===== config.mk =====
export PLATFORM = ihp-sg13g2
export DESIGN_NAME = voter_session
export DESIGN_NICKNAME = d
export VERILOG_FILES = /design/src/rtl/voter_session.sv
export SDC_FILE = /design/constraint.sdc
export NUM_CORES = 1
export LEC_CHECK = 0
export ABC_AREA = 0
export BUFFER_PORTS_ARGS = -buffer_cell sg13g2_buf_2
export CAP_MARGIN = 10
export CORE_ASPECT_RATIO = 0.7
export CORE_MARGIN = 22
export CORE_UTILIZATION = 28
export CTS_BUF_LIST = sg13g2_buf_4 sg13g2_buf_8
export DETAILED_ROUTE_END_ITERATION = 8
export SLEW_MARGIN = 40
export SYNTH_ARGS = -nofsm -noshare
export SYNTH_HDL_FRONTEND = slang
export SYNTH_SLANG_ARGS = --single-unit

===== constraint.sdc =====
create_clock -name clk -period 1.8 [get_ports clk]
set_input_delay 0.27 -clock clk [delete_from_list [all_inputs] [get_ports clk]]
set_output_delay 0.27 -clock clk [all_outputs]
set_load 0.03 [all_outputs]

===== src/rtl/voter_session.sv =====
// voter_session
//   Runs one ballot session over N_VOTERS voters. Each voter may cast a
//   single approve/reject vote while the session is OPEN. The session closes
//   when every voter has voted or the timer expires. A one-cycle TALLY state
//   then produces a registered one-hot result with a done pulse. An abort
//   input cancels the session without producing a result.
//
// Ports
//   clk        : clock, rising edge
//   rst_n      : synchronous active-low reset
//   start      : open a session (IDLE only, ignored together with abort)
//   abort      : cancel the current session (OPEN/TALLY)
//   vote_valid : per-voter vote strobe
//   vote_val   : per-voter vote value, 1 = approve, 0 = reject
//   busy       : high in OPEN and TALLY
//   done       : one-cycle pulse, result valid from this cycle
//   result     : one-hot {approve, tie, reject}; 000 = no result
//   quorum_ok  : ballots cast >= QUORUM for the last completed session
//   yes_cnt    : accepted approve votes
//   no_cnt     : accepted reject votes
//   voted      : per-voter "has an accepted vote" flags
module voter_session #(
  parameter int N_VOTERS = 4,
  parameter int QUORUM   = 3,
  parameter int TIMEOUT  = 16,
  localparam int CNT_W   = $clog2(N_VOTERS + 1)
) (
  input  logic                clk,
  input  logic                rst_n,
  input  logic                start,
  input  logic                abort,
  input  logic [N_VOTERS-1:0] vote_valid,
  input  logic [N_VOTERS-1:0] vote_val,
  output logic                busy,
  output logic                done,
  output logic [2:0]          result,
  output logic                quorum_ok,
  output logic [CNT_W-1:0]    yes_cnt,
  output logic [CNT_W-1:0]    no_cnt,
  output logic [N_VOTERS-1:0] voted
);

  localparam int TMR_W = $clog2(TIMEOUT);
  localparam logic [TMR_W-1:0] TMR_LAST = TMR_W'(TIMEOUT - 1);
  localparam logic [CNT_W:0]   QUORUM_C = (CNT_W + 1)'(QUORUM);

  typedef enum logic [1:0] {
    ST_IDLE  = 2'd0,
    ST_OPEN  = 2'd1,
    ST_TALLY = 2'd2
  } state_t;

  state_t              state_q, state_d;
  logic [N_VOTERS-1:0] voted_q, voted_d;
  logic [CNT_W-1:0]    yes_q, yes_d;
  logic [CNT_W-1:0]    no_q, no_d;
  logic [TMR_W-1:0]    timer_q, timer_d;
  logic [2:0]          result_q, result_d;
  logic                quorum_q, quorum_d;
  logic                done_q, done_d;

  // Votes accepted this edge: only while OPEN, not aborting, first vote only.
  logic [N_VOTERS-1:0] accept;
  logic [CNT_W-1:0]    yes_add, no_add;
  logic [CNT_W:0]      cast;

  always_comb begin
    accept  = '0;
    yes_add = '0;
    no_add  = '0;
    if (state_q == ST_OPEN && !abort) begin
      accept = vote_valid & ~voted_q;
    end
    for (int i = 0; i < N_VOTERS; i++) begin
      yes_add = yes_add + CNT_W'(accept[i] & vote_val[i]);
      no_add  = no_add + CNT_W'(accept[i] & ~vote_val[i]);
    end
  end

  assign cast = {1'b0, yes_q} + {1'b0, no_q};

  always_comb begin
    state_d  = state_q;
    voted_d  = voted_q;
    yes_d    = yes_q;
    no_d     = no_q;
    timer_d  = timer_q;
    result_d = result_q;
    quorum_d = quorum_q;
    done_d   = 1'b0;
    case (state_q)
      ST_IDLE: begin
        // start together with abort is dropped without touching any state
        if (start && !abort) begin
          state_d  = ST_OPEN;
          voted_d  = '0;
          yes_d    = '0;
          no_d     = '0;
          timer_d  = '0;
          result_d = 3'b000;
          quorum_d = 1'b0;
        end
      end
      ST_OPEN: begin
        if (abort) begin
          // counters and voted flags are left as they were
          state_d  = ST_IDLE;
          result_d = 3'b000;
          quorum_d = 1'b0;
        end else begin
          voted_d = voted_q | accept;
          yes_d   = yes_q + yes_add;
          no_d    = no_q + no_add;
          timer_d = timer_q + TMR_W'(1);
          if ((&voted_d) || (timer_q == TMR_LAST)) begin
            state_d = ST_TALLY;
          end
        end
      end
      ST_TALLY: begin
        state_d = ST_IDLE;
        if (abort) begin
          result_d = 3'b000;
          quorum_d = 1'b0;
        end else begin
          done_d = 1'b1;
          if (cast < QUORUM_C) begin
            result_d = 3'b001;
            quorum_d = 1'b0;
          end else begin
            quorum_d = 1'b1;
            if (yes_q > no_q)       result_d = 3'b100;
            else if (yes_q == no_q) result_d = 3'b010;
            else                    result_d = 3'b001;
          end
        end
      end
      default: begin
        state_d = ST_IDLE;
      end
    endcase
  end

  always_ff @(posedge clk) begin
    if (!rst_n) begin
      state_q  <= ST_IDLE;
      voted_q  <= '0;
      yes_q    <= '0;
      no_q     <= '0;
      timer_q  <= '0;
      result_q <= 3'b000;
      quorum_q <= 1'b0;
      done_q   <= 1'b0;
    end else begin
      state_q  <= state_d;
      voted_q  <= voted_d;
      yes_q    <= yes_d;
      no_q     <= no_d;
      timer_q  <= timer_d;
      result_q <= result_d;
      quorum_q <= quorum_d;
      done_q   <= done_d;
    end
  end

  assign busy      = (state_q == ST_OPEN) || (state_q == ST_TALLY);
  assign done      = done_q;
  assign result    = result_q;
  assign quorum_ok = quorum_q;
  assign yes_cnt   = yes_q;
  assign no_cnt    = no_q;
  assign voted     = voted_q;

endmodule


Word-level counts from Yosys, hierarchy flattened
Index checks and enable logic that the tools add are counted.

Add/sub/neg operators: 10. $mul: 0. Div/mod/pow operators: 0. $lt $le $gt $ge: 2. Equal/unequal tests: 8. Shift-type cells: 0. Muxes and demuxes: 27. Bitwise operators: 15. Reductions and logical operators: 13.

Operators by type and width (number): two-way mux 3 bit (7); two-way mux 4 bit (4); one-hot mux 4 bit (2 select lines) (2); adder 3 bit (5); AND 1 x 3 -> 3 bit (4); inverter 1 -> 3 bit (4); one-hot mux 3 bit (2 select lines) (2); one-hot mux 3 bit (3 select lines) (1); two-way mux 2 bit (4); inequality test 2 bit (second input constant) (3); AND reduction 3 bit (2); two-way mux 1 bit (5); adder 3 x 3 -> 4 bit (1); adder 4 x 1 -> 4 bit (second input constant) (1); AND 1 bit (4); AND 4 bit (1); == test 4 bit (second input constant) (1); < comparator 4 x 2 -> 1 bit (second input constant) (1); inverter 4 bit (1); OR 4 bit (1); one-hot mux 2 bit (2 select lines) (1); AND reduction 2 bit (2); AND reduction 4 bit (1); adder 2 x 1 -> 3 bit (1); 14 further kinds (16).

Register bits after elaboration: 21. Bits in latches: 0. Memory bits (writable): 0. Bits in read-only memories: 0. Bits of input ports: 12. Memories kept: 0.

Longest topological paths before layout
Depth in word-level cells: 10. Depth in mapped cells: 8. Mapped depth without buffers: 7.

Worst setup path after synthesis
No wires, ideal clock.

Path type: input to register. Start point: input abort. End point: register no_q[2] (netlist: no_cnt[2]). Data arrival time: 1250 ps. Path slack: 420 ps. Stages on the path: 7. Path through: buf_1 > nor4_1 > inv_1 > o21ai_1 > a21oi_2 > or3_1 > a21oi_1.

Longest elaborated chain between the ends: 10. Elaborated cells between the ends (all ways): 17.

Ends and longest elaborated chain: from (decl) (line 31) `input logic abort,`; logical NOT 1 bit (line 71, 94); logical AND 1 bit (line 71) `if (state_q == ST_OPEN && !abort) begin`; two-way mux 4 bit (line 71); AND 1 x 3 -> 3 bit (line 76) `no_add = no_add + CNT_W'(accept[i] & ~vote_val[i]);`; adder 3 bit (3 in series) (line 76); adder 3 bit (line 113) `no_d = no_q + no_add;`; two-way mux 3 bit (line 105) `if (abort) begin`; one-hot mux 3 bit (2 select lines) (line 91) `case (state_q)`; to (signal assigned) (line 158) `no_q <= no_d;`; to (decl) (line 56) `logic [CNT_W-1:0] no_q, no_d;`.

Parallel ways exist; a longest one is shown, timed or not. The select of a mux whose other input is x is not followed. A chain may end at the register's enable or synchronous reset.

Worst setup path after layout
Start point: register state_q[1]. End point: register yes_q[1] (netlist: yes_cnt[1]).

Longest elaborated chain between the ends: 10. Elaborated cells between the ends (all ways): 18.

Ends and longest elaborated chain: from (decl) (line 53) `state_t state_q, state_d;`; from (signal assigned) (line 155) `state_q <= state_d;`; == test 2 x 1 -> 1 bit (line 71, 91); logical AND 1 bit (line 71); two-way mux 4 bit (line 71); AND 1 bit (line 75) `yes_add = yes_add + CNT_W'(accept[i] & vote_val[i]);`; adder 1 x 1 -> 2 bit (line 75); adder 2 x 1 -> 3 bit (line 75); adder 3 x 1 -> 3 bit (line 75); adder 3 bit (line 112) `yes_d = yes_q + yes_add;`; two-way mux 3 bit (line 105); one-hot mux 3 bit (2 select lines) (line 91); to (signal assigned) (line 157) `yes_q <= yes_d;`; to (decl) (line 55) `logic [CNT_W-1:0] yes_q, yes_d;`.

Parallel ways exist; a longest one is shown, timed or not. The select of a mux whose other input is x is not followed.

==> flow_metrics.tcl <==
set metrics [dict create \
    start_util 0.285 \
    hold_class "in -> reg" \
    clk_pin_slew_ps 50 \
    fp.dieH_um 124 \
    grt_pass1_vias 1358 \
    nets 247 \
    routed_via_density 5.57 \
    grtUsageTotal 0.0379 \
    synth_common_cells "nor2_1 (23), dfrbpq_1 (21), nand2_1 (16)" \
    cts_hold_buf 0 \
    cp-start-kind "register" \
    synth_area_leaders "dfrbpq_1 (40%), nor2_1 (6.5%), nor4_2 (5.1%)" \
    h-tree-depth 2 \
    crit_arrival_ps 1630 \
    multi_input_area_mm2 0.00143 \
    clock_latency_ps 190 \
    critical_path.reg2reg.startpoint "state_q[1]" \
    die_area_mm2 0.0197 \
    drt.antenna.violating_nets 0 \
    worstPathMaxFanout 8 \
    slowest_delay_ps 230 \
    cts_setup_buffers 0 \
    pin_count 28 \
    synthCells 178 \
    clockRootBuffer "buf_4" \
    syn2layout_area_growth_pct 18.8 \
    first_pass_iters 4 \
    path_class "reg -> reg" \
    drv_slew 0 \
    vias 1315 \
    p_int_w 0.000775 \
    port_buffers 27 \
    overflow 0 \
    nWellTaps 0 \
    combPwrFrac 0.088 \
    regArea_mm2 0.00103 \
    cp.required_ps 1860 \
    maxCapViolCount 0 \
    cts-buffers-inserted 5 \
    wirelength_um 5260 \
    fin_skew_ps 6.60 \
    synthFlopType "dfrbpq_1" \
    r2r-end "yes_cnt[1]" \
    yosys_register_bits 21 \
    clock_sink_count 21 \
    period_minus_slack_ps 1560 \
    coreArea_mm2 0.00907 \
    whs_endpoint "state_q[1]" \
    grt_max_degree 9 \
    syn_area_mm2 0.00258 \
    dp_slack_ps 275 \
    cts_tree "done" \
    cp-end-kind "register" \
    worst_pin_slew_ps 373 \
    rsz0062_at_grt "no" \
    p_clk_frac 0.234 \
    setup_viol 0 \
    nFillCells 621 \
    cts_resized 0 \
    switching_power_w 0.000174 \
    drtIter0Drc 93 \
    status "finished, final reports clean" \
    hold-path-cell-count 2 \
    r2r_setup_slack_ps 240 \
    cp_cell_sequence "nand2b_2, buf_1, nor4_2, or3_1, a221oi_1, nor4_1, a22oi_1, a21oi_1" \
    fmax_ghz 0.639 \
    drt_drc_violations_left 0 \
    die_x_um 159 \
    grt_pass1_wl_um 8410 \
    ys_seq_area_frac 0.399 \
    drv_fanout 0 \
    antenna_found_initial 0 \
    yosysTopAreaCell "dfrbpq_1" \
    synth_warnings 1 \
    cts_max_path_buffers 2 \
    sw_frac_of_total 0.183 \
    synth_most_common_cell "nor2_1" \
    routabilityCongestion 0.495 \
    slew_headroom 0.851 \
    hp-start "rst_n" \
    p_leak_nw 381 \
    ff2ff_path_depth 8 \
    synth.distinct_cells 31 \
    finalSetupTns_ps 0 \
    layout_setup_ws_ps 236 \
    timing_hold_violations_final 0 \
    peakVddDrop_v 0.00188 \
    power_frac_seq 0.678 \
    drive_above_1_share 0.178 \
    syn_area_per_cell_um2 14.5 \
    hpwl_um 4260 \
    synth_top_area_share 0.399 \
    num_rows 21 \
    post-route-period-util 0.869 \
    crit_slowest_cell "nor4_2" \
    power_density_mw_per_mm2 310 \
    wl_per_cell_um 22.3 \
    diodes 0 \
]
## area by class of cell
cell class / instances / area share
clock buffers: 5 / 0.0237
clock inverters: 3 / 0.00533
inverters: 11 / 0.0195
multi-input cells: 140 / 0.467
flip-flops and latches: 21 / 0.336
tie cells: 21 / 0.0497
repair buffers: 35 / 0.0989
## how the worst max path moves through the flow
stage                    start  slack, ps         end
finish              state_q[1]        240  yes_cnt[1]
global route        state_q[0]         50  yes_cnt[1]
CTS                 state_q[1]        260  yes_cnt[1]
detailed placement       abort        280   no_cnt[2]
global placement    state_q[0]        320  yes_cnt[1]
floorplan                abort        420   no_cnt[2]
## kinds of logic after synthesis
logic type             after synthesis  synth area share
AO/OA/AOI/OAI                       40             0.159
other                                1           0.00281
AND/OR/NAND/NOR                     90             0.340
buffers and inverters               16            0.0436
XOR/XNOR                            10            0.0563
flip-flops                          21             0.399
## layer usage
layer   GRT usage  vias to the layer above  routed length [um]
Metal1          -                      727                   -
Metal2     0.0932                      573                2760
Metal3     0.0624                       15                2420
Metal4          0                        0                  84
Metal5          0                        -                   0
## critical path, delay by kind of cell, from the launching register on
family / cells / cell delay [ps]
and+or+nand+nor: 4 / 750
DFF: 1 / 210
AOI/OAI and AO/OA: 3 / 310
buffers and inverters: 1 / 180
## cell usage in the layout (no fill, tap or decap), drive strengths merged
| master | synthesis | layout |
|---|---|---|
| or3 | 3 | 3 |
| nand4 | 1 | 1 |
| dfrbpq | 21 | 21 |
| and3 | 3 | 3 |
| a21oi | 15 | 15 |
| nand2 | 16 | 16 |
| nand3b | 1 | 1 |
| nor2b | 3 | 3 |
| nand3 | 4 | 4 |
| a221oi | 4 | 4 |
| xnor2 | 6 | 6 |
| inv | 11 | 14 |
| tiehi | 1 | 21 |
| a21o | 3 | 3 |
| nor3 | 3 | 3 |
| and2 | 6 | 6 |
| or2 | 6 | 6 |
| xor2 | 4 | 4 |
| nor2 | 24 | 24 |
| nor4 | 10 | 10 |
| nand2b | 8 | 8 |
| or4 | 2 | 2 |
| buf | 5 | 40 |
| a22oi | 5 | 5 |
| o21ai | 13 | 13 |
## metrics by stage
stage          instance area [um2]  utilization  hold WS [ps]  total power (W)  instances
2_1_floorplan                 2730            -           303         0.000708        198
3_3_place_gp                  2980        0.328           287         0.000734        228
3_5_place_dp                  2980        0.328           292         0.000736        228
4_1_cts                       3060        0.338           257         0.000961        236
5_1_grt                       3060        0.338           254         0.000988        236
6_report                      3060        0.338           263         0.000950        236
## power groups by stage
stage	clock network, W	registers (W)	logic [W]
finish	0.000222	0.000644	0.0000836
global route	0.000251	0.000644	0.0000928
CTS	0.000234	0.000644	0.0000830
detailed placement	0	0.000653	0.0000827
global placement	0	0.000653	0.0000820
floorplan	0	0.000655	0.0000527
## registers in the layout, indices dropped and copies added (netlist names)
| signal | flops |
|---|---|
| result | 3 |
| yes_cnt | 3 |
| voted | 4 |
| state_q | 2 |
| timer_q | 4 |
| done | 1 |
| quorum_ok | 1 |
| no_cnt | 3 |
Power figures use the tool's default switching activity.
